Note: the PDK is modified. The flow below ran on IHP SG13G2 with a modified .lib file, in which the cells' delays, pin capacitances and power were randomly rescaled. The results are therefore not those of the original IHP SG13G2. The other PDK files (.lef, .gds, wire RC) are unchanged.

## src/rtl/alu_collector_pkg.sv

```systemverilog
// Shared types, operand masks, command encodings and operand-requirement
// helpers for the ALU operand collector.
package alu_collector_pkg;

    typedef enum logic [1:0] {
        IDLE  = 2'd0,
        WAIT  = 2'd1,
        ISSUE = 2'd2
    } state_e;

    // Operand masks, bit 0 = A, bit 1 = B (same layout as inp_valid).
    localparam logic [1:0] OP_A  = 2'b01;
    localparam logic [1:0] OP_B  = 2'b10;
    localparam logic [1:0] OP_AB = 2'b11;

    // Commands are widened to this width before decoding.
    localparam int CMD_ARG_W = 8;
    typedef logic [CMD_ARG_W-1:0] cmd_arg_t;

    // Arithmetic commands (mode = 1).
    localparam cmd_arg_t ARITH_ADD     = 8'd0,  ARITH_SUB     = 8'd1;
    localparam cmd_arg_t ARITH_ADD_CIN = 8'd2,  ARITH_SUB_CIN = 8'd3;
    localparam cmd_arg_t ARITH_INC_A   = 8'd4,  ARITH_DEC_A   = 8'd5;
    localparam cmd_arg_t ARITH_INC_B   = 8'd6,  ARITH_DEC_B   = 8'd7;
    localparam cmd_arg_t ARITH_CMP     = 8'd8,  ARITH_MUL_INC = 8'd9;
    localparam cmd_arg_t ARITH_MUL_SHL = 8'd10;
    localparam cmd_arg_t ARITH_CMD_MAX = ARITH_MUL_SHL;

    // Logical commands (mode = 0).
    localparam cmd_arg_t LOGIC_AND    = 8'd0,  LOGIC_NAND   = 8'd1;
    localparam cmd_arg_t LOGIC_OR     = 8'd2,  LOGIC_NOR    = 8'd3;
    localparam cmd_arg_t LOGIC_XOR    = 8'd4,  LOGIC_XNOR   = 8'd5;
    localparam cmd_arg_t LOGIC_NOT_A  = 8'd6,  LOGIC_NOT_B  = 8'd7;
    localparam cmd_arg_t LOGIC_SHR1_A = 8'd8,  LOGIC_SHR1_B = 8'd9;
    localparam cmd_arg_t LOGIC_SHL1_A = 8'd10, LOGIC_SHL1_B = 8'd11;
    localparam cmd_arg_t LOGIC_ROL    = 8'd12, LOGIC_ROR    = 8'd13;
    localparam cmd_arg_t LOGIC_CMD_MAX = LOGIC_ROR;

    // Which operands an operation actually consumes.
    function automatic logic [1:0] req_ops(input logic mode, input cmd_arg_t cmd);
        logic [1:0] need;
        need = OP_AB;
        if (mode) begin
            if (cmd == ARITH_INC_A || cmd == ARITH_DEC_A)      need = OP_A;
            else if (cmd == ARITH_INC_B || cmd == ARITH_DEC_B) need = OP_B;
        end else begin
            if (cmd == LOGIC_NOT_A || cmd == LOGIC_SHR1_A || cmd == LOGIC_SHL1_A)
                need = OP_A;
            else if (cmd == LOGIC_NOT_B || cmd == LOGIC_SHR1_B || cmd == LOGIC_SHL1_B)
                need = OP_B;
        end
        return need;
    endfunction

    // Commands the ALU does not implement in the given mode.
    function automatic logic cmd_illegal(input logic mode, input cmd_arg_t cmd);
        return mode ? (cmd > ARITH_CMD_MAX) : (cmd > LOGIC_CMD_MAX);
    endfunction

endpackage

```

## src/rtl/alu_operand_collector_if.sv

```systemverilog
// Valid/ready source bus feeding the operand collector. The source drives
// the beat (master); the collector answers with in_ready (slave).
interface alu_operand_collector_if #(
    parameter int DATA_WIDTH = 8,
    parameter int CMD_WIDTH  = 4
);
    logic                  in_valid;
    logic                  in_ready;
    logic [1:0]            in_sel;
    logic [DATA_WIDTH-1:0] in_opa;
    logic [DATA_WIDTH-1:0] in_opb;
    logic [CMD_WIDTH-1:0]  in_cmd;
    logic                  in_mode;
    logic                  in_cin;

    modport master (
        output in_valid, in_sel, in_opa, in_opb, in_cmd, in_mode, in_cin,
        input  in_ready
    );

    modport slave (
        input  in_valid, in_sel, in_opa, in_opb, in_cmd, in_mode, in_cin,
        output in_ready
    );
endinterface

```

## src/rtl/alu_collector_timer.sv

```systemverilog
// CE-gated wait counter for a missing operand. clr has priority over inc;
// expired is high while the count sits at TIMEOUT_CYC-1.
module alu_collector_timer #(
    parameter int TIMEOUT_CYC = 16
) (
    input  logic clk,
    input  logic rst_n,
    input  logic ce,
    input  logic clr,
    input  logic inc,
    output logic expired
);
    localparam int CNT_W = (TIMEOUT_CYC > 1) ? $clog2(TIMEOUT_CYC) : 1;
    localparam logic [CNT_W-1:0] LAST = CNT_W'(TIMEOUT_CYC - 1);

    logic [CNT_W-1:0] cnt_q, cnt_d;

    assign expired = (cnt_q == LAST);

    // Next count: frozen while CE is low, saturates at the expiry value.
    always_comb begin
        cnt_d = cnt_q;
        if (ce) begin
            if (clr)                  cnt_d = '0;
            else if (inc && !expired) cnt_d = cnt_q + CNT_W'(1);
        end
    end

    // Count register.
    always_ff @(posedge clk or negedge rst_n) begin
        if (!rst_n) cnt_q <= '0;
        else        cnt_q <= cnt_d;
    end
endmodule

```

## src/rtl/alu_operand_collector.sv

```systemverilog
// Issue stage in front of the ALU: collects OPA/OPB (possibly in separate
// beats) plus CMD/mode/Cin, then presents one registered operation with its
// inp_valid mask for a single CE-high cycle. A missing operand is bounded by
// TIMEOUT_CYC CE-high cycles, after which the partial op is issued.
// Optional build macro: ALU_CMDCHK_EN -- drop first beats carrying an
// unimplemented command and pulse cmd_err instead of issuing.
module alu_operand_collector
    import alu_collector_pkg::*;
#(
    parameter int DATA_WIDTH  = 8,
    parameter int CMD_WIDTH   = 4,
    parameter int TIMEOUT_CYC = 16
) (
    input  logic                  clk,
    input  logic                  RST_N,
    input  logic                  CE,
    alu_operand_collector_if.slave src,
    output logic [DATA_WIDTH-1:0] OPA,
    output logic [DATA_WIDTH-1:0] OPB,
    output logic [CMD_WIDTH-1:0]  CMD,
    output logic                  mode,
    output logic                  Cin,
    output logic [1:0]            inp_valid,
    output logic                  timeout,
    output logic                  cmd_err,
    output logic                  busy
);
    // Collection state and operand slots (slots are never cleared).
    state_e                state_q, state_d;
    logic [1:0]            have_q, have_d;
    logic [DATA_WIDTH-1:0] opa_q, opa_d, opb_q, opb_d;
    logic [CMD_WIDTH-1:0]  cmd_q, cmd_d;
    logic                  mode_q, mode_d, cin_q, cin_d;
    // Registered view presented to the ALU; only reloaded on entry to ISSUE.
    logic [DATA_WIDTH-1:0] iss_opa_q, iss_opa_d, iss_opb_q, iss_opb_d;
    logic [CMD_WIDTH-1:0]  iss_cmd_q, iss_cmd_d;
    logic                  iss_mode_q, iss_mode_d, iss_cin_q, iss_cin_d;
    logic [1:0]            inp_valid_q, inp_valid_d;
    logic                  timeout_q, timeout_d, cmd_err_q, cmd_err_d;

    logic       accept, cmd_bad, expired;
    logic [1:0] need;

    assign src.in_ready = CE && RST_N && (state_q == IDLE || state_q == WAIT);
    assign accept       = src.in_valid && src.in_ready;

`ifdef ALU_CMDCHK_EN
    assign cmd_bad = cmd_illegal(src.in_mode, CMD_ARG_W'(src.in_cmd));
`else
    assign cmd_bad = 1'b0;
`endif

    alu_collector_timer #(
        .TIMEOUT_CYC (TIMEOUT_CYC)
    ) u_timer (
        .clk     (clk),
        .rst_n   (RST_N),
        .ce      (CE),
        .clr     (state_q != WAIT),
        .inc     (state_q == WAIT),
        .expired (expired)
    );

    // Next-state, operand merge and issue-register load; CE low holds everything.
    always_comb begin
        // NOTE: every _d is given its hold value before any branch, so no path leaves a latch.
        state_d     = state_q;
        have_d      = have_q;
        opa_d       = opa_q;
        opb_d       = opb_q;
        cmd_d       = cmd_q;
        mode_d      = mode_q;
        cin_d       = cin_q;
        iss_opa_d   = iss_opa_q;
        iss_opb_d   = iss_opb_q;
        iss_cmd_d   = iss_cmd_q;
        iss_mode_d  = iss_mode_q;
        iss_cin_d   = iss_cin_q;
        inp_valid_d = inp_valid_q;
        timeout_d   = timeout_q;
        cmd_err_d   = cmd_err_q;
        need        = req_ops(mode_q, CMD_ARG_W'(cmd_q));

        if (CE) begin
            inp_valid_d = 2'b00;
            timeout_d   = 1'b0;
            cmd_err_d   = 1'b0;
            unique case (state_q)
                IDLE: begin
                    if (accept && src.in_sel != 2'b00) begin
                        if (cmd_bad) begin
                            cmd_err_d = 1'b1;
                        end else begin
                            cmd_d  = src.in_cmd;
                            mode_d = src.in_mode;
                            cin_d  = src.in_cin;
                            have_d = src.in_sel;
                            if (src.in_sel[0]) opa_d = src.in_opa;
                            if (src.in_sel[1]) opb_d = src.in_opb;
                            need    = req_ops(src.in_mode, CMD_ARG_W'(src.in_cmd));
                            state_d = ((have_d & need) == need) ? ISSUE : WAIT;
                        end
                    end
                end
                WAIT: begin
                    if (accept) begin
                        have_d = have_q | src.in_sel;
                        if (src.in_sel[0]) opa_d = src.in_opa;
                        if (src.in_sel[1]) opb_d = src.in_opb;
                    end
                    // A completing beat on the expiry cycle wins over the timeout.
                    if ((have_d & need) == need) begin
                        state_d = ISSUE;
                    end else if (expired) begin
                        state_d   = ISSUE;
                        timeout_d = 1'b1;
                    end
                end
                ISSUE:   state_d = IDLE;
                default: state_d = IDLE;
            endcase

            if (state_d == ISSUE && state_q != ISSUE) begin
                iss_opa_d   = opa_d;
                iss_opb_d   = opb_d;
                iss_cmd_d   = cmd_d;
                iss_mode_d  = mode_d;
                iss_cin_d   = cin_d;
                inp_valid_d = have_d;
            end
        end
    end

    // State, slot and output registers; reset drops any op in flight.
    always_ff @(posedge clk or negedge RST_N) begin
        if (!RST_N) begin
            state_q     <= IDLE;
            have_q      <= 2'b00;
            opa_q       <= '0;
            opb_q       <= '0;
            cmd_q       <= '0;
            mode_q      <= 1'b0;
            cin_q       <= 1'b0;
            iss_opa_q   <= '0;
            iss_opb_q   <= '0;
            iss_cmd_q   <= '0;
            iss_mode_q  <= 1'b0;
            iss_cin_q   <= 1'b0;
            inp_valid_q <= 2'b00;
            timeout_q   <= 1'b0;
            cmd_err_q   <= 1'b0;
        end else begin
            // NOTE: non-blocking so every flop samples the pre-edge values of the others.
            state_q     <= state_d;
            have_q      <= have_d;
            opa_q       <= opa_d;
            opb_q       <= opb_d;
            cmd_q       <= cmd_d;
            mode_q      <= mode_d;
            cin_q       <= cin_d;
            iss_opa_q   <= iss_opa_d;
            iss_opb_q   <= iss_opb_d;
            iss_cmd_q   <= iss_cmd_d;
            iss_mode_q  <= iss_mode_d;
            iss_cin_q   <= iss_cin_d;
            inp_valid_q <= inp_valid_d;
            timeout_q   <= timeout_d;
            cmd_err_q   <= cmd_err_d;
        end
    end

    assign OPA       = iss_opa_q;
    assign OPB       = iss_opb_q;
    assign CMD       = iss_cmd_q;
    assign mode      = iss_mode_q;
    assign Cin       = iss_cin_q;
    assign inp_valid = inp_valid_q;
    assign timeout   = timeout_q;
    assign cmd_err   = cmd_err_q;
    assign busy      = (state_q != IDLE);
endmodule
```

## src/flat_wrapper.sv

```systemverilog
// flat-port wrapper written by rule: the top's interface ports become plain ports
module alu_operand_collector_flat import alu_collector_pkg::*;
#(
    parameter int DATA_WIDTH  = 8,
    parameter int CMD_WIDTH   = 4,
    parameter int TIMEOUT_CYC = 16
)
  (clk, RST_N, CE, OPA, OPB, CMD, mode, Cin, inp_valid, timeout, cmd_err, busy, src_in_valid, src_in_sel, src_in_opa, src_in_opb, src_in_cmd, src_in_mode, src_in_cin, src_in_ready);
  alu_operand_collector_if #(.DATA_WIDTH(DATA_WIDTH), .CMD_WIDTH(CMD_WIDTH)) src_i ();
  input  logic clk;
  input  logic RST_N;
  input  logic CE;
  output logic [DATA_WIDTH-1:0] OPA;
  output logic [DATA_WIDTH-1:0] OPB;
  output logic [CMD_WIDTH-1:0] CMD;
  output logic mode;
  output logic Cin;
  output logic [1:0] inp_valid;
  output logic timeout;
  output logic cmd_err;
  output logic busy;
  input wire logic [$bits(src_i.in_valid)-1:0] src_in_valid;
  input wire logic [$bits(src_i.in_sel)-1:0] src_in_sel;
  input wire logic [$bits(src_i.in_opa)-1:0] src_in_opa;
  input wire logic [$bits(src_i.in_opb)-1:0] src_in_opb;
  input wire logic [$bits(src_i.in_cmd)-1:0] src_in_cmd;
  input wire logic [$bits(src_i.in_mode)-1:0] src_in_mode;
  input wire logic [$bits(src_i.in_cin)-1:0] src_in_cin;
  output wire logic [$bits(src_i.in_ready)-1:0] src_in_ready;
  assign src_i.in_valid = src_in_valid;
  assign src_i.in_sel = src_in_sel;
  assign src_i.in_opa = src_in_opa;
  assign src_i.in_opb = src_in_opb;
  assign src_i.in_cmd = src_in_cmd;
  assign src_i.in_mode = src_in_mode;
  assign src_i.in_cin = src_in_cin;
  assign src_in_ready = src_i.in_ready;
  alu_operand_collector #(.DATA_WIDTH(DATA_WIDTH), .CMD_WIDTH(CMD_WIDTH), .TIMEOUT_CYC(TIMEOUT_CYC)) u_core (.clk(clk), .RST_N(RST_N), .CE(CE), .src(src_i), .OPA(OPA), .OPB(OPB), .CMD(CMD), .mode(mode), .Cin(Cin), .inp_valid(inp_valid), .timeout(timeout), .cmd_err(cmd_err), .busy(busy));
endmodule
```

## config.mk

```make
export PLATFORM = ihp-sg13g2
export DESIGN_NAME = alu_operand_collector_flat
export DESIGN_NICKNAME = d
export VERILOG_FILES = /design/src/rtl/alu_collector_pkg.sv /design/src/rtl/alu_operand_collector_if.sv /design/src/rtl/alu_collector_timer.sv /design/src/rtl/alu_operand_collector.sv /design/src/flat_wrapper.sv
export SDC_FILE = /design/constraint.sdc
export NUM_CORES = 1
export LEC_CHECK = 0
export BUFFER_PORTS_ARGS = -buffer_cell sg13g2_buf_2
export CORE_MARGIN = 20
export CORE_UTILIZATION = 50
export DETAILED_ROUTE_END_ITERATION = 8
export LIB_FILES = /design/modified/sg13g2_stdcell_typ_1p20V_25C.lib
export PLACE_DENSITY = 0.76
export SLEW_MARGIN = 20
export SYNTH_ARGS = -nofsm -noshare
export SYNTH_HDL_FRONTEND = slang
export SYNTH_HIERARCHICAL = 1
export SYNTH_SLANG_ARGS = --single-unit
export TNS_END_PERCENT = 5
```

## constraint.sdc

```tcl
create_clock -name clk -period 2.15 [get_ports clk]
set_input_delay 0.1075 -clock clk [delete_from_list [all_inputs] [get_ports clk]]
set_output_delay 0.1075 -clock clk [all_outputs]
set_load 0.05 [all_outputs]
```

## ihp-sg13g2_excerpts/config.mk

```make
# From ihp-sg13g2/config.mk (excerpt)
# A value set with ?= is a default, which the design's own settings replace.
export DONT_USE_CELLS += \
sg13g2_lgcp_1 \
sg13g2_sighold \
sg13g2_slgcp_1 \
sg13g2_dfrbp_2
export IO_PLACER_V ?= Metal2
export IO_PLACER_H ?= Metal3
export CORE_MARGIN ?= 17.5
export PLACE_DENSITY ?= 0.65
export MIN_ROUTING_LAYER    ?= Metal2
export MAX_ROUTING_LAYER    ?= Metal5
```

## ihp-sg13g2_excerpts/tech.lef

```lef
# From ihp-sg13g2/lef/sg13g2_tech.lef (excerpt)
LAYER Metal2
  TYPE ROUTING ;
  DIRECTION VERTICAL ;
  PITCH 0.48 ;
  WIDTH 0.20 ;
END Metal2
LAYER Metal3
  TYPE ROUTING ;
  DIRECTION HORIZONTAL ;
  PITCH 0.42 ;
  WIDTH 0.20 ;
END Metal3
LAYER Metal4
  TYPE ROUTING ;
  DIRECTION VERTICAL ;
  PITCH 0.48 ;
  WIDTH 0.20 ;
END Metal4
LAYER Metal5
  TYPE ROUTING ;
  DIRECTION HORIZONTAL ;
  PITCH 0.42 ;
  WIDTH 0.20 ;
END Metal5
# From ihp-sg13g2/lef/sg13g2_stdcell.lef (excerpt)
SITE CoreSite
  CLASS CORE ;
  SIZE 0.48 BY 3.78 ;
END CoreSite
```

## ihp-sg13g2_excerpts/setRC.tcl

```tcl
# From ihp-sg13g2/setRC.tcl (excerpt)
# Resistance in kohm and capacitance in pF, per um of wire. Final timing uses extracted values instead.
set_layer_rc -layer Metal2 -resistance 2.53519E-03 -capacitance 1.69121E-04
set_layer_rc -layer Metal3 -resistance 1.54329E-03 -capacitance 1.82832E-04
set_layer_rc -layer Metal4 -resistance 6.31424E-04 -capacitance 1.66454E-04
set_layer_rc -layer Metal5 -resistance 6.84051E-04 -capacitance 8.57431E-05
set_wire_rc -signal -resistance 2.07259E-03 -capacitance 1.73072E-04
set_wire_rc -clock -resistance 2.48603E-03 -capacitance 1.44812E-04
```

## ihp-sg13g2_excerpts/modified/cells.lib

```liberty
/* Modified .lib (not the original IHP SG13G2 values) */
/* Excerpt of the modified library that the flow read. Cells: for some kinds of gate, the type with
   the most instances after synthesis (run 1). Some cells of the worst setup path after layout (run
   1) are included. Some of that path's arcs have their delay table, with only the index points near
   the path's slews and loads. Where several tables fit an arc's edges, the slowest sets its delay;
   tables that set no delay on this path are left out. The other tables are samples, cut to their
   first index points. Other cells, attributes and tables are omitted. */
/* /design/modified/sg13g2_stdcell_typ_1p20V_25C.lib (modified) */
library (sg13g2_stdcell_typ_1p20V_25C) {
  delay_model : table_lookup;
  capacitive_load_unit (1,pf);
  leakage_power_unit : "1pW";
  time_unit : "1ns";
  voltage_unit : "1V";
  nom_voltage : 1.2;
  power_lut_template (POWER_7x7ds1) {
    variable_1 : input_transition_time;
    variable_2 : total_output_net_capacitance;
  }
  lu_table_template (TIMING_DELAY_7x7ds1) {
    variable_1 : input_net_transition;
    variable_2 : total_output_net_capacitance;
  }
  power_lut_template (passive_POWER_7x1ds1) {
    variable_1 : input_transition_time;
  }
  cell (sg13g2_a21oi_1) {
    area : 9.072;
    cell_leakage_power : 84.713;
    pin (Y) {
      direction : "output";
      function : "!((A1*A2)+B1)";
      timing () {
        related_pin : "A1";
        timing_sense : negative_unate;
        timing_type : combinational;
        cell_fall (TIMING_DELAY_7x7ds1) {
          index_1 ("0.0186, 0.0966");
          index_2 ("0.001, 0.0234");
          values ( \
            "0.0410667, 0.139648", \
            "0.0713779, 0.183338" \
          );
        }
      }
      internal_power () {
        related_pin : "B1";
        rise_power (POWER_7x7ds1) {
          index_1 ("0.0186, 0.0966, 0.174");
          index_2 ("0.001, 0.0234, 0.039");
          values ( \
            "0.00288826, 0.00346453, 0.00341137", \
            "0.00281171, 0.00314401, 0.00320587", \
            "0.00301004, 0.00304542, 0.00312206" \
          );
        }
      }
    }
    pin (A1) {
      direction : "input";
      capacitance : 0.00352629;
    }
    pin (A2) {
      direction : "input";
      capacitance : 0.0035679;
    }
    pin (B1) {
      direction : "input";
      capacitance : 0.0033676;
    }
  }
  cell (sg13g2_and4_1) {
    area : 14.5152;
    cell_leakage_power : 91.1454;
    pin (X) {
      direction : "output";
      function : "(A*B*C*D)";
      timing () {
        related_pin : "A";
        timing_sense : positive_unate;
        timing_type : combinational;
        cell_rise (TIMING_DELAY_7x7ds1) {
          index_1 ("0.0186, 0.0966, 0.174");
          index_2 ("0.001, 0.0234");
          values ( \
            "0.0728211, 0.125856", \
            "0.0920704, 0.145544", \
            "0.107792, 0.161853" \
          );
        }
      }
    }
    pin (A) {
      direction : "input";
      capacitance : 0.00298591;
    }
    pin (B) {
      direction : "input";
      capacitance : 0.0031447;
    }
    pin (C) {
      direction : "input";
      capacitance : 0.0031389;
    }
    pin (D) {
      direction : "input";
      capacitance : 0.00314893;
    }
  }
  cell (sg13g2_buf_1) {
    area : 7.2576;
    pin (X) {
      direction : "output";
      function : "A";
      timing () {
        related_pin : "A";
        timing_sense : positive_unate;
        timing_type : combinational;
        cell_rise (TIMING_DELAY_7x7ds1) {
          index_1 ("0.0966, 0.174, 0.3294, 0.6408");
          index_2 ("0.039, 0.0648, 0.108");
          values ( \
            "0.173588, 0.238221, 0.346522", \
            "0.192909, 0.257651, 0.365807", \
            "0.221567, 0.286017, 0.394046", \
            "0.262905, 0.327273, 0.434901" \
          );
        }
      }
    }
    pin (A) {
      direction : "input";
      capacitance : 0.00219549;
    }
  }
  cell (sg13g2_buf_16) {
    area : 45.36;
    cell_leakage_power : 720.403;
    pin (X) {
      direction : "output";
      function : "A";
    }
    pin (A) {
      direction : "input";
      capacitance : 0.0165384;
    }
  }
  cell (sg13g2_dfrbpq_1) {
    area : 48.9888;
    cell_leakage_power : 204.206;
    pin (Q) {
      direction : "output";
      function : "IQ";
      timing () {
        related_pin : "CLK";
        timing_sense : non_unate;
        timing_type : rising_edge;
        cell_rise (TIMING_DELAY_7x7ds1) {
          index_1 ("0.0186, 0.0966");
          index_2 ("0.001, 0.0234");
          values ( \
            "0.121923, 0.172814", \
            "0.151229, 0.202568" \
          );
        }
      }
    }
    pin (CLK) {
      direction : "input";
      capacitance : 0.00371137;
      internal_power () {
        rise_power (passive_POWER_7x1ds1) {
          index_1 ("0.0186, 0.0966");
          values ( \
            "0.00905838, 0.00874161" \
          );
        }
      }
    }
    pin (D) {
      direction : "input";
      capacitance : 0.00190229;
    }
    pin (RESET_B) {
      direction : "input";
      capacitance : 0.00681612;
    }
    ff (IQ,IQN) {
      clear : "RESET_B'";
      clocked_on : "CLK";
      next_state : "D";
    }
  }
  cell (sg13g2_inv_1) {
    area : 5.4432;
    cell_leakage_power : 32.7617;
    pin (Y) {
      direction : "output";
      function : "!(A)";
      timing () {
        related_pin : "A";
        timing_sense : negative_unate;
        timing_type : combinational;
        cell_rise (TIMING_DELAY_7x7ds1) {
          index_1 ("0.0186, 0.0966");
          index_2 ("0.001, 0.0234");
          values ( \
            "0.01748, 0.0721624", \
            "0.0338584, 0.108272" \
          );
        }
      }
    }
    pin (A) {
      direction : "input";
      capacitance : 0.00295347;
    }
  }
  cell (sg13g2_mux2_1) {
    area : 18.144;
    cell_leakage_power : 93.6088;
    pin (X) {
      direction : "output";
      function : "(!S*A0)+(S*A1)";
      timing () {
        related_pin : "S";
        timing_sense : negative_unate;
        timing_type : combinational;
        when : "(A0 * !A1)";
        cell_fall (TIMING_DELAY_7x7ds1) {
          index_1 ("0.0966, 0.174");
          index_2 ("0.001, 0.0234, 0.039");
          values ( \
            "0.0963155, 0.133278, 0.153578", \
            "0.108229, 0.145126, 0.165509" \
          );
        }
      }
      internal_power () {
        related_pin : "S";
        rise_power (POWER_7x7ds1) {
          index_1 ("0.0186, 0.0966");
          index_2 ("0.001, 0.0234");
          values ( \
            "0.00717065, 0.00747132", \
            "0.00709849, 0.00738392" \
          );
        }
      }
    }
    pin (A0) {
      direction : "input";
      capacitance : 0.0035591;
    }
    pin (A1) {
      direction : "input";
      capacitance : 0.0036923;
    }
    pin (S) {
      direction : "input";
      capacitance : 0.0064644;
    }
  }
  cell (sg13g2_nand2_1) {
    area : 7.2576;
    cell_leakage_power : 41.4353;
    pin (Y) {
      direction : "output";
      function : "!(A*B)";
    }
    pin (A) {
      direction : "input";
      capacitance : 0.00297251;
    }
    pin (B) {
      direction : "input";
      capacitance : 0.00306746;
    }
  }
  cell (sg13g2_nand3b_1) {
    area : 12.7008;
    pin (Y) {
      direction : "output";
      function : "!(!A_N*B*C)";
      timing () {
        related_pin : "A_N";
        timing_sense : positive_unate;
        timing_type : combinational;
        cell_rise (TIMING_DELAY_7x7ds1) {
          index_1 ("0.0186, 0.0966");
          index_2 ("0.001, 0.0234");
          values ( \
            "0.0334938, 0.072895", \
            "0.0538917, 0.0936789" \
          );
        }
      }
    }
    pin (A_N) {
      direction : "input";
      capacitance : 0.00228924;
    }
    pin (B) {
      direction : "input";
      capacitance : 0.00306228;
    }
    pin (C) {
      direction : "input";
      capacitance : 0.00307954;
    }
  }
  cell (sg13g2_nor2_1) {
    area : 7.2576;
    cell_leakage_power : 45.6079;
    pin (Y) {
      direction : "output";
      function : "!(A+B)";
    }
    pin (A) {
      direction : "input";
      capacitance : 0.00301027;
    }
    pin (B) {
      direction : "input";
      capacitance : 0.00288987;
    }
  }
  cell (sg13g2_nor4_2) {
    area : 21.7728;
    pin (Y) {
      direction : "output";
      function : "!(A+B+C+D)";
      timing () {
        related_pin : "B";
        timing_sense : negative_unate;
        timing_type : combinational;
        cell_rise (TIMING_DELAY_7x7ds1) {
          index_1 ("0.0186, 0.0966");
          index_2 ("0.001, 0.0468, 0.078");
          values ( \
            "0.100018, 0.358336, 0.53178", \
            "0.123866, 0.383434, 0.557224" \
          );
        }
      }
    }
    pin (A) {
      direction : "input";
      capacitance : 0.00570129;
    }
    pin (B) {
      direction : "input";
      capacitance : 0.00565999;
    }
    pin (C) {
      direction : "input";
      capacitance : 0.00561534;
    }
    pin (D) {
      direction : "input";
      capacitance : 0.00547863;
    }
  }
  cell (sg13g2_o21ai_1) {
    area : 9.072;
    cell_leakage_power : 45.5904;
    pin (Y) {
      direction : "output";
      function : "!((A1+A2)*B1)";
      timing () {
        related_pin : "A1";
        timing_sense : negative_unate;
        timing_type : combinational;
        cell_rise (TIMING_DELAY_7x7ds1) {
          index_1 ("0.0966, 0.174");
          index_2 ("0.001, 0.0234, 0.039");
          values ( \
            "0.0734182, 0.197145, 0.280027", \
            "0.0876907, 0.218499, 0.301685" \
          );
        }
      }
    }
    pin (A1) {
      direction : "input";
      capacitance : 0.00431558;
    }
    pin (A2) {
      direction : "input";
      capacitance : 0.00427597;
    }
    pin (B1) {
      direction : "input";
      capacitance : 0.00410833;
    }
  }
  cell (sg13g2_or2_1) {
    area : 9.072;
    cell_leakage_power : 44.809;
    pin (X) {
      direction : "output";
      function : "(A+B)";
      timing () {
        related_pin : "A";
        timing_sense : positive_unate;
        timing_type : combinational;
        cell_rise (TIMING_DELAY_7x7ds1) {
          index_1 ("0.0186, 0.0966, 0.174");
          index_2 ("0.001, 0.0234, 0.039");
          values ( \
            "0.0332564, 0.0721812, 0.0978067", \
            "0.0551829, 0.0944165, 0.120073", \
            "0.0693232, 0.10907, 0.134702" \
          );
        }
      }
    }
    pin (A) {
      direction : "input";
      capacitance : 0.00241938;
    }
    pin (B) {
      direction : "input";
      capacitance : 0.00225118;
    }
  }
  cell (sg13g2_tielo) {
    area : 7.2576;
    cell_leakage_power : 42.8075;
    pin (L_LO) {
      direction : "output";
      function : "0";
    }
  }
}
```

# results with the modified .lib
# Use of the excerpt's cells after synthesis (run 1)
[synth_cells_by_type] cell_type="dfrbpq_1" n=55 area_um2=2694.4
[synth_cells_by_type] cell_type="mux2_1" n=42 area_um2=762.0
[synth_cells_by_type] cell_type="a21oi_1" n=10 area_um2=90.7
[synth_cells_by_type] cell_type="o21ai_1" n=10 area_um2=90.7
[synth_cells_by_type] cell_type="inv_1" n=10 area_um2=54.4
[synth_cells_by_type] cell_type="nor2_1" n=7 area_um2=50.8
[synth_cells_by_type] cell_type="nand2_1" n=6 area_um2=43.5
[synth_cells_by_type] cell_type="and4_1" n=3 area_um2=43.5
[synth_cells_by_type] cell_type="or2_1" n=3 area_um2=27.2
[synth_cells_by_type] cell_type="buf_16" n=2 area_um2=90.7
[synth_cells_by_type] cell_type="buf_1" n=2 area_um2=14.5
[synth_cells_by_type] cell_type="nor4_2" n=1 area_um2=21.8
[synth_cells_by_type] cell_type="nand3b_1" n=1 area_um2=12.7
[synth_cells_by_type] cell_type="tielo" n=1 area_um2=7.3
[synth_cells_by_type] cell_type="other types (15)" n=35 area_um2=413.6
[synth_cells_by_type] cell_type="total" n=188 area_um2=4418.0

# Slew, load and delay along the final worst setup path (run 1)
# With extracted wires. A load is pins plus wire; the timer also models wire resistance, so a delay can differ from the table's value at that load.
[layout_path_start] path_type="flip-flop to flip-flop" launch_clock_arrival_ns=0.2107
[layout_path_arcs] cell_type="dfrbpq_1" pins="CLK->Q" edge_in_out="rise->rise" wire_delay_in_ns=0.0000 input_transition_ns=0.0490 load_cap_pF=0.0220 cell_delay_ns=0.1811
[layout_path_arcs] cell_type="nand3b_1" pins="A_N->Y" edge_in_out="rise->rise" wire_delay_in_ns=0.0004 input_transition_ns=0.0754 load_cap_pF=0.0086 cell_delay_ns=0.0618
[layout_path_arcs] cell_type="a21oi_1" pins="A1->Y" edge_in_out="rise->fall" wire_delay_in_ns=0.0001 input_transition_ns=0.0351 load_cap_pF=0.0114 cell_delay_ns=0.0945
[layout_path_arcs] cell_type="nor4_2" pins="B->Y" edge_in_out="fall->rise" wire_delay_in_ns=0.0002 input_transition_ns=0.0871 load_cap_pF=0.0103 cell_delay_ns=0.1737
[layout_path_arcs] cell_type="a221oi_1" pins="A2->Y" edge_in_out="rise->fall" wire_delay_in_ns=0.0000 input_transition_ns=0.1369 load_cap_pF=0.0113 cell_delay_ns=0.1571
[layout_path_arcs] cell_type="o21ai_1" pins="A1->Y" edge_in_out="fall->rise" wire_delay_in_ns=0.0002 input_transition_ns=0.1217 load_cap_pF=0.0356 cell_delay_ns=0.2684
[layout_path_arcs] cell_type="buf_1" pins="A->X" edge_in_out="rise->rise" wire_delay_in_ns=0.0007 input_transition_ns=0.2867 load_cap_pF=0.0453 cell_delay_ns=0.2291
[layout_path_arcs] cell_type="mux2_1" pins="S->X" edge_in_out="rise->fall" wire_delay_in_ns=0.0006 input_transition_ns=0.1711 load_cap_pF=0.0030 cell_delay_ns=0.1111
[layout_path_end] arrival_time_ns=1.4898 required_time_ns=2.2751 slack_ns=0.7853

# results with the modified .lib
==> flow_summary.toml, run 1 <==
[sta]
drv_fanout = 0
report.final.hold_viol_count = 0
tightest_slew_ns = 0.287
slew_viol_final = 0
rsz0062_at_grt = "no"
fin_crit_sh_pct = 63.5
max_freq_mhz = 733
setup_tns_ns = 0
slew_headroom_pct = 88.6
setup_viol = 0
min_period_ns = 1.36
clock_skew_ns = 0.00566

[worst_hold_path]
worstHoldPathType = "in -> reg"

[clocking]
insertion_delay_ns = 0.21
cts_resized = 0
cts-hold-fix-buffers = 0
cts_setup_buffers = 0
htreeDepth = 3
cts_root_buffer = "buf_4"
cts.clk_slew.worst_paths_ns = 0.05
clock_sinks = 55
cts_tree = "done"
cts_buffer_depth = 2
numCtsBuffers = 9

[detailed_routing]
drt_pass1_iterations = 4
detail_route.drc_violations = 0
dr_wl_metal3_um = 3340
postRouteAntennaNets = 0
wl_per_cell_um = 28.7
drtIter0Drc = 124
vias = 1629
wl_metal2_um = 4070
wl_metal4_um = 132
wl_um = 7550
via_per_inst = 6.19

[worst_setup_path]
critPathBufInv = 1
worst-r2r-setup-slack_ns = 0.79
cp.arrival_ns = 1.49
crit_family = "compound AO/OA/AOI/OAI gates"
end_kind = "flop"
worst-path-max-fanout = 7
crit_type = "reg -> reg"
worst_path_max_delay_cell = "o21ai_1"
cp.required_ns = 2.28
cpPeakStageDelay_ns = 0.27
path_cells = "nand3b_1 -> a21oi_1 -> nor4_2 -> a221oi_1 -> o21ai_1 -> buf_1 -> mux2_1"
crit_path_start_kind = "flop"

[global_route]
grt_pass1_wl_um = 11800
grt_start_max_net_pins = 9
antenna_found_initial = 0
overflow = 0
grtUsageTotal_pct = 6.08
grt_pass1_vias = 1733

[synthesis]
synthTopCellsByArea = "dfrbpq_1, mux2_1, a21oi_1"
synth_cell_types = 29
synth-main-ff-cell = "dfrbpq_1"
syn_inst = 188
post_synth.cell_area_avg_sq_um = 23.5
ys_seq_elements = 55
ys_seq_area_share_pct = 61.0
synth.most_common_cell = "dfrbpq_1"
synth_common_cells = "dfrbpq_1, mux2_1, a21oi_1, inv_1, o21ai_1"
syn_area_sq_um = 4420
yosys_warnings = 5
synth.top_cell.area_share_pct = 61.0
syn-num-nets = 216
synth_top_area_cell = "dfrbpq_1"

[cells_and_area]
nFillCells = 441
area_growth_pct = 13.4
multi_input_area_sq_um = 1480
drive_above_1_share_pct = 25.9
final-seq-area_sq_um = 2690
n_antenna_cell = 0
fin_area_sq_um = 5010
nets = 292

[placement]
io_buffer_count = 54
gp_congestion = 0.493
dpl-instance-area_sq_um = 4860
post-dp-hpwl_um = 6110

[floorplan]
dieHeight_um = 134
std_cell_rows = 24
die_area_sq_um = 18000
initial_core_util_pct = 52.0
core_area_sq_um = 8490
die_w_um = 134
ios = 56
tap_cells = 0

[power]
leakagePower_nw = 164
peakVddDrop_uv = 4000
pwr_density_cell_nw_per_um2 = 607

[flow_run]
cap_viol_max_count = 0

[run_status]
outcome = "complete, no violations"
-- worst register-to-register path, delay by kind of cell (launching register included) --
family,cells,stage delay (ns)
buffers and inverters,1,0.23
multiplexers,1,0.11
AO/OA/AOI/OAI,3,0.52
AND/OR/NAND/NOR,2,0.23
flip-flops,1,0.18
-- registers in the layout, summed over array words and instances (netlist names) --
| name | count |
|---|---|
| u_core/state_q | 2 |
| u_core/cmd_q | 4 |
| u_core/have_q | 2 |
| u_core/Cin | 1 |
| u_core/opa_q | 8 |
| u_core/OPB | 8 |
| u_core/inp_valid | 2 |
| u_core/cin_q | 1 |
| u_core/OPA | 8 |
| u_core/opb_q | 8 |
| u_core/mode_q | 1 |
| u_core/mode | 1 |
| u_core/CMD | 4 |
| u_core/timeout | 1 |
| u_core/u_timer/cnt_q | 4 |
-- cell usage in the layout, fill, tap and decap left out, drive strengths merged --
master,n
and3,3
nand3b,1
nor2,7
nor3,3
nand4,3
a21oi,11
nand3,2
nor4,2
inv,10
mux2,42
and2,1
buf,83
nor2b,7
and4,3
a22oi,1
nand2b,4
or2,3
dfrbpq,55
nand2,6
a221oi,3
a21o,2
tielo,1
o21ai,10
-- stage by stage --
step                      total power [W]  instances  utilization, %  worst slack, ns  hold slack [ns]
after floorplan                   0.00242        188               -             1.02            0.170
after global placement            0.00267        253            57.3            0.779            0.214
after detailed placement          0.00269        253            57.3            0.734            0.210
after CTS                         0.00307        263            59.0            0.778           0.0258
after global routing              0.00318        263            59.0            0.668           0.0170
final                             0.00304        263            59.0            0.785           0.0347
-- worst paths after layout --
path / startpoint / to / cells after the start
worst max-delay path: u_core/cmd_q[3]$_DFFE_PN0P_ / u_core/OPB[1]$_DFFE_PN0P_ / 7
worst min-delay path: src_in_opa[6] / u_core/opa_q[6]$_DFFE_PN0P_ / 2
worst max register to register: u_core/cmd_q[3]$_DFFE_PN0P_ / u_core/OPB[1]$_DFFE_PN0P_ / 7
worst min register to register: u_core/inp_valid[0]$_DFFE_PN0P_ / u_core/inp_valid[0]$_DFFE_PN0P_ / 2
max in group asynchronous: RST_N / u_core/opb_q[2]$_DFFE_PN0P_ / 6
min in group asynchronous: RST_N / u_core/inp_valid[1]$_DFFE_PN0P_ / 1
-- area by class of cell --
type | instances | area share, %
Clock buffer | 10 | 2.90
Inverter | 10 | 1.09
Multi-Input combinational cell | 114 | 29.6
Sequential cell | 55 | 53.8
Tie cell | 1 | 0.145
Timing Repair Buffer | 73 | 12.5
-- logic make-up (layout without fill, tap and decap cells) --
| group | count (synthesis) | count (layout) | synth area share [%] |
|---|---|---|---|
| multiplexers | 42 | 42 | 17.2 |
| other | 1 | 1 | 0.164 |
| buffers and inverters | 18 | 93 | 5.34 |
| flip-flops | 55 | 55 | 61.0 |
| AO/OA/AOI/OAI | 27 | 27 | 6.24 |
| AND/OR/NAND/NOR | 45 | 45 | 10.0 |
-- report_power, final --
part / switching (W) / total, W / internal [W]
sequential: 0.000134 / 0.00170 / 0.00157
clock: 0.000240 / 0.000375 / 0.000134
combinational: 0.000640 / 0.000967 / 0.000327
total: 0.00101 / 0.00304 / 0.00203
-- metal layers --
layer   GRT usage, %  share of wire [%]  vias to the layer above
Metal2          15.7                 54                      747
Metal1             -                  -                      854
Metal5             0                  0                        -
Metal3          9.47                 44                       28
Metal4             0                1.7                        0
(Power assumes the default switching activity.)
==> run 2, diff against run 1 <==
- clock period: 2.15 -> 1.4 ns (I/O delays scaled with it)
# results with the modified .lib
==> run 2 against run 1 <==
Effect of this change:
- via count rose by 0.74%
- count of clock-buffer cells in the layout did not move
- combinational power rose by 57%
- routed wire length rose by 0.91%
- fmax rose by 15%
- sequential cell count did not move
- die area did not move
- global-route usage barely moved
- critical path type unchanged
==> flow_summary.toml, run 2 (same netlist as run 1, synthesis figures left out) <==
[run_status]
outcome = "complete, no violations"

[sta]
slew_headroom_pct = 88.6
min_period_ns = 1.19
slew_viol_final = 0
clock_skew_ns = 0.00337
fin_crit_sh_pct = 85.1
hold_slack_ns = 0.0202
drv_fanout = 0
max_freq_mhz = 840
rsz0062_at_grt = "no"
report.final.hold_viol_count = 0
tightest_slew_ns = 0.287
setup_viol = 0
setup_tns_ns = 0

[floorplan]
core_area_sq_um = 8490
dieHeight_um = 134
die_area_sq_um = 18000
tap_cells = 0
std_cell_rows = 24
die_w_um = 134
ios = 56
initial_core_util_pct = 52.0

[detailed_routing]
dr_wl_metal3_um = 3360
drt_pass1_iterations = 4
detail_route.drc_violations = 0
drtIter0Drc = 77
wl_um = 7620
wl_per_cell_um = 27.2
vias = 1641
wl_metal2_um = 4190
via_per_inst = 5.86
postRouteAntennaNets = 0
wl_metal4_um = 70

[placement]
post-dp-hpwl_um = 5900
io_buffer_count = 54
gp_congestion = 0.492

[cells_and_area]
area_growth_pct = 20.0
drive_above_1_share_pct = 25.4
layout_common_cells = "buf_2, dfrbpq_1, mux2_1, dlygate4sd3_1, buf_1"
n_antenna_cell = 0
nFillCells = 410
nets = 309

[worst_setup_path]
crit_type = "reg -> reg"
crit_path_start_kind = "flop"
r2r_end = "u_core/CMD[1]$_DFFE_PN0P_"
ff2ff_path_depth = 7
worst-path-max-fanout = 4
end_kind = "flop"
cp-startpoint = "u_core/cmd_q[2]$_DFFE_PN0P_"
cp.required_ns = 1.52
regToRegStartpoint = "u_core/cmd_q[2]$_DFFE_PN0P_"
worst-r2r-setup-slack_ns = 0.21
crit_end = "u_core/CMD[1]$_DFFE_PN0P_"
cp.arrival_ns = 1.31

[clocking]
insertion_delay_ns = 0.21
clock_sinks = 55
cts.clk_slew.worst_paths_ns = 0.05
cts_root_buffer = "buf_4"
htreeDepth = 3
cts_tree = "done"
cts_resized = 0
numCtsBuffers = 9
cts_buffer_depth = 2

[power]
p_clk_share_pct = 12.1
leakagePower_nw = 155
peakVddDrop_uv = 5880
switching_share_pct = 33.2
p_comb_share_pct = 32.3
p_int_w = 0.00314
pwr_density_cell_nw_per_um2 = 886
netSwitchingPower_w = 0.00156
seqPwrFrac_pct = 55.6

[global_route]
grt_start_max_net_pins = 9
grtUsageTotal_pct = 6.04
antenna_found_initial = 0
overflow = 0
grt_pass1_vias = 1784
grt_pass1_wl_um = 11700

[flow_run]
cap_viol_max_count = 0

[worst_hold_path]
worstHoldPathType = "in -> reg"
-- run 2: cell count changes in the layout (fill, tap and decap cells not counted) --
| cell | change |
|---|---|
| buf_1 | -3 |
| buf_2 | +1 |
| buf_4 | +2 |
| dlygate4sd3_1 | +17 |
-- run 2: metal layers --
layer / up-vias / part of all wire [%] / GRT usage [%]
Metal3: 13 / 44 / 9.83
Metal1: 888 / - / -
Metal5: - / 0 / 0
Metal4: 0 / 0.92 / 0
Metal2: 740 / 55 / 15.0
-- run 2: repair_timing --
item                                   in CTS  in global routing
hold buffers                                4                 13
setup buffers                               0                  1
endpoints found under the hold margin       4                 13
setup endpoints to repair                   0                 19
-- run 2: power by group through the flow --
stage | combinational [W] | sequential [W] | clock, W
after floorplan | 0.000628 | 0.00309 | 0
after global placement | 0.00148 | 0.00263 | 0
after detailed placement | 0.00150 | 0.00264 | 0
after CTS | 0.00152 | 0.00262 | 0.000588
after global routing | 0.00162 | 0.00266 | 0.000643
final | 0.00152 | 0.00261 | 0.000570
-- run 2: worst max-delay path, cell delays in order, from the launching register on --
cell and delay [ns]:
dfrbpq_1 0.16, inv_1 0.06, nor4_1 0.20, nor4_2 0.08
a221oi_1 0.24, o21ai_1 0.13, buf_1 0.15, mux2_1 0.09
-- run 2: cell type report --
type | instances | area (sq um) | share of cell area, %
tie cells | 1 | 7.26 | 0.137
multi-input cells | 114 | 1480 | 27.9
inverters | 10 | 54.4 | 1.03
flip-flops and latches | 55 | 2690 | 50.8
clock buffers | 10 | 145 | 2.74
repair buffers | 90 | 922 | 17.4
-- run 2: per-stage QoR --
step	utilization (%)	cell area [sq um]	setup slack, ns	instances	power [W]
after floorplan	-	4420	0.308	188	0.00372
after global placement	57.4	4870	0.140	252	0.00412
after detailed placement	57.4	4870	0.0379	252	0.00414
after CTS	59.9	5080	0.0332	266	0.00472
after global routing	62.5	5300	0.136	280	0.00492
final	62.5	5300	0.209	280	0.00470
-- run 2: worst min path at each step --
stage | end | startpoint | cells after the start
2_1_floorplan | u_core/u_timer/cnt_q[1]$_DFFE_PN0P_ | CE | 1
3_3_place_gp | u_core/inp_valid[1]$_DFFE_PN0P_ | u_core/inp_valid[1]$_DFFE_PN0P_ | 2
3_5_place_dp | u_core/timeout$_DFFE_PN0P_ | u_core/timeout$_DFFE_PN0P_ | 2
4_1_cts | u_core/opa_q[4]$_DFFE_PN0P_ | src_in_opa[4] | 2
5_1_grt | u_core/cmd_q[3]$_DFFE_PN0P_ | src_in_cmd[3] | 2
6_report | u_core/opb_q[6]$_DFFE_PN0P_ | src_in_opb[6] | 2
==> run 3, diff against run 2 <==
--- a/config.mk
+++ b/config.mk
@@ -7,4 +7,5 @@
 export LEC_CHECK = 0
 export BUFFER_PORTS_ARGS = -buffer_cell sg13g2_buf_2
+export CORE_ASPECT_RATIO = 0.75
 export CORE_MARGIN = 20
 export CORE_UTILIZATION = 50
==> constraint.sdc (replaced) <==
create_clock -name clk -period 1.4 [get_ports clk]
set_input_delay 0 -clock clk [delete_from_list [all_inputs] [get_ports clk]]
set_output_delay 0 -clock clk [all_outputs]
set_load 0.05 [all_outputs]
# results with the modified .lib
==> run 3 against run 2 <==
Effect of this change:
- sequential cell count unchanged
- fmax decreased by 7.5%
- count of clock-buffer cells in the layout unchanged
- clock skew increased by 0.0030 ns
- routed wire length is 2.8% higher
- register-to-register slack worse by 0.03 ns
- critical endpoint is now u_core/OPB[1]$_DFFE_PN0P_
- critical path depth up 2
==> flow_summary.toml, run 3 (same netlist as run 1, synthesis figures left out) <==
[worst_setup_path]
cp.required_ns = 1.52
crit_type = "in -> reg"
end_kind = "flop"
worst-path-max-fanout = 8
crit_path_start_kind = "input pin"
cp.arrival_ns = 1.41

[clocking]
cts_resized = 0
htreeDepth = 3
cts_root_buffer = "buf_4"
cts.clk_slew.worst_paths_ns = 0.05
insertion_delay_ns = 0.21
clock_sinks = 55
numCtsBuffers = 9
cts_buffer_depth = 2
cts_tree = "done"

[worst_hold_path]
worstHoldPathType = "in -> reg"

[flow_run]
cap_viol_max_count = 0

[cells_and_area]
multi_input_area_sq_um = 1480
area_growth_pct = 22.6
layout_common_cells = "dfrbpq_1, buf_2, mux2_1, dlygate4sd3_1, buf_1"
final-seq-area_sq_um = 2690
layout_commonest_cell = "dfrbpq_1"
nets = 317
drive_above_1_share_pct = 23.6
nFillCells = 373
n_antenna_cell = 0

[global_route]
grt_pass1_wl_um = 12100
gr-usage-metal3_pct = 8.97
grt_use_metal4_pct = 0
grt_pass1_vias = 1828
grt_start_max_net_pins = 9
overflow = 0
grtUsageTotal_pct = 6.17
grt-busiest-layer = "Metal2"
metal2_usage_pct = 16.8
antenna_found_initial = 0

[sta]
drv_fanout = 0
min_period_ns = 1.29
clock_skew_ns = 0.00641
max_freq_mhz = 777
rsz0062_at_grt = "no"
slew_headroom_pct = 89.3
setup_tns_ns = 0
fin_ws_ns = 0.112
slew_viol_final = 0
tightest_slew_ns = 0.269
fin_crit_sh_pct = 92.0
setup_viol = 0
report.final.hold_viol_count = 0

[detailed_routing]
wl_per_cell_um = 27.2
postRouteAntennaNets = 0
detail_route.drc_violations = 0
vias = 1707
via_per_inst = 5.93
wl_um = 7830
drt_pass1_iterations = 4
drtIter0Drc = 124

[floorplan]
dieHeight_um = 121
die_area_sq_um = 18000
initial_core_util_pct = 54.1
tap_cells = 0
ios = 56
core_area_sq_um = 8160
die_w_um = 149
std_cell_rows = 20

[placement]
post-dp-hpwl_um = 5880
io_buffer_count = 54
gp_congestion = 0.496
pre_cts_ws_ns = 0.201

[power]
leakagePower_nw = 137
peakVddDrop_uv = 7360
pwr_density_cell_nw_per_um2 = 869

[run_status]
outcome = "complete, no violations"
[run 3: where the power goes]
group / total, W / switching [W] / internal [W]
registers: 0.00261 / 0.000202 / 0.00241
logic: 0.00152 / 0.000995 / 0.000530
clock network: 0.000575 / 0.000369 / 0.000206
total: 0.00471 / 0.00156 / 0.00314
[run 3: what timing repair did]
item,4_1_cts,5_1_grt
hold buffers,25,0
setup buffers,0,0
endpoints found under the hold margin,43,0
[run 3: final timing paths]
kind | startpoint | end | slack (ns) | cells past startpoint
max | CE | u_core/OPB[1]$_DFFE_PN0P_ | 0.11 | 9
min | src_in_sel[0] | u_core/have_q[0]$_DFFE_PN0P_ | 0.04 | 3
max reg2reg | u_core/cmd_q[3]$_DFFE_PN0P_ | u_core/OPB[1]$_DFFE_PN0P_ | 0.18 | 7
min reg2reg | u_core/inp_valid[1]$_DFFE_PN0P_ | u_core/inp_valid[1]$_DFFE_PN0P_ | 0.22 | 2
max in group asynchronous | RST_N | u_core/OPA[2]$_DFFE_PN0P_ | 0.68 | 4
min in group asynchronous | RST_N | u_core/cmd_q[3]$_DFFE_PN0P_ | 0.14 | 2
[run 3: area by class of cell]
cell class              instances  share of cell area (%)
multi-input cells             114                    27.3
clock buffers                  10                    2.68
tie cells                       1                   0.134
repair buffers                 98                    19.1
inverters                      10                    1.00
flip-flops and latches         55                    49.7
[run 3: metrics by stage]
step,utilization (%),std cells,power (W),hold slack [ns],area [sq um]
after global placement,59.6,253,0.00411,0.149,4860
final,66.4,288,0.00471,0.0421,5420
after detailed placement,59.6,253,0.00413,0.147,4860
after CTS,66.4,288,0.00474,0.0298,5420
after global routing,66.4,288,0.00491,0.0476,5420
after floorplan,-,188,0.00372,0.0630,4420
[run 3: routing by layer]
| layer | vias to the layer above | routed length, um |
|---|---|---|
| Metal1 | 907 | - |
| Metal2 | 769 | 4410 |
| Metal3 | 31 | 3190 |
| Metal4 | 0 | 224 |
| Metal5 | - | 0 |
[run 3: critical path, cell delays in order]
cell and delay, ns:
dlygate4sd3_1 0.31, buf_2 0.09, nor2b_2 0.16, and4_1 0.17, nor4_2 0.06, a221oi_1 0.21, o21ai_1 0.12, buf_1 0.20
mux2_1 0.10
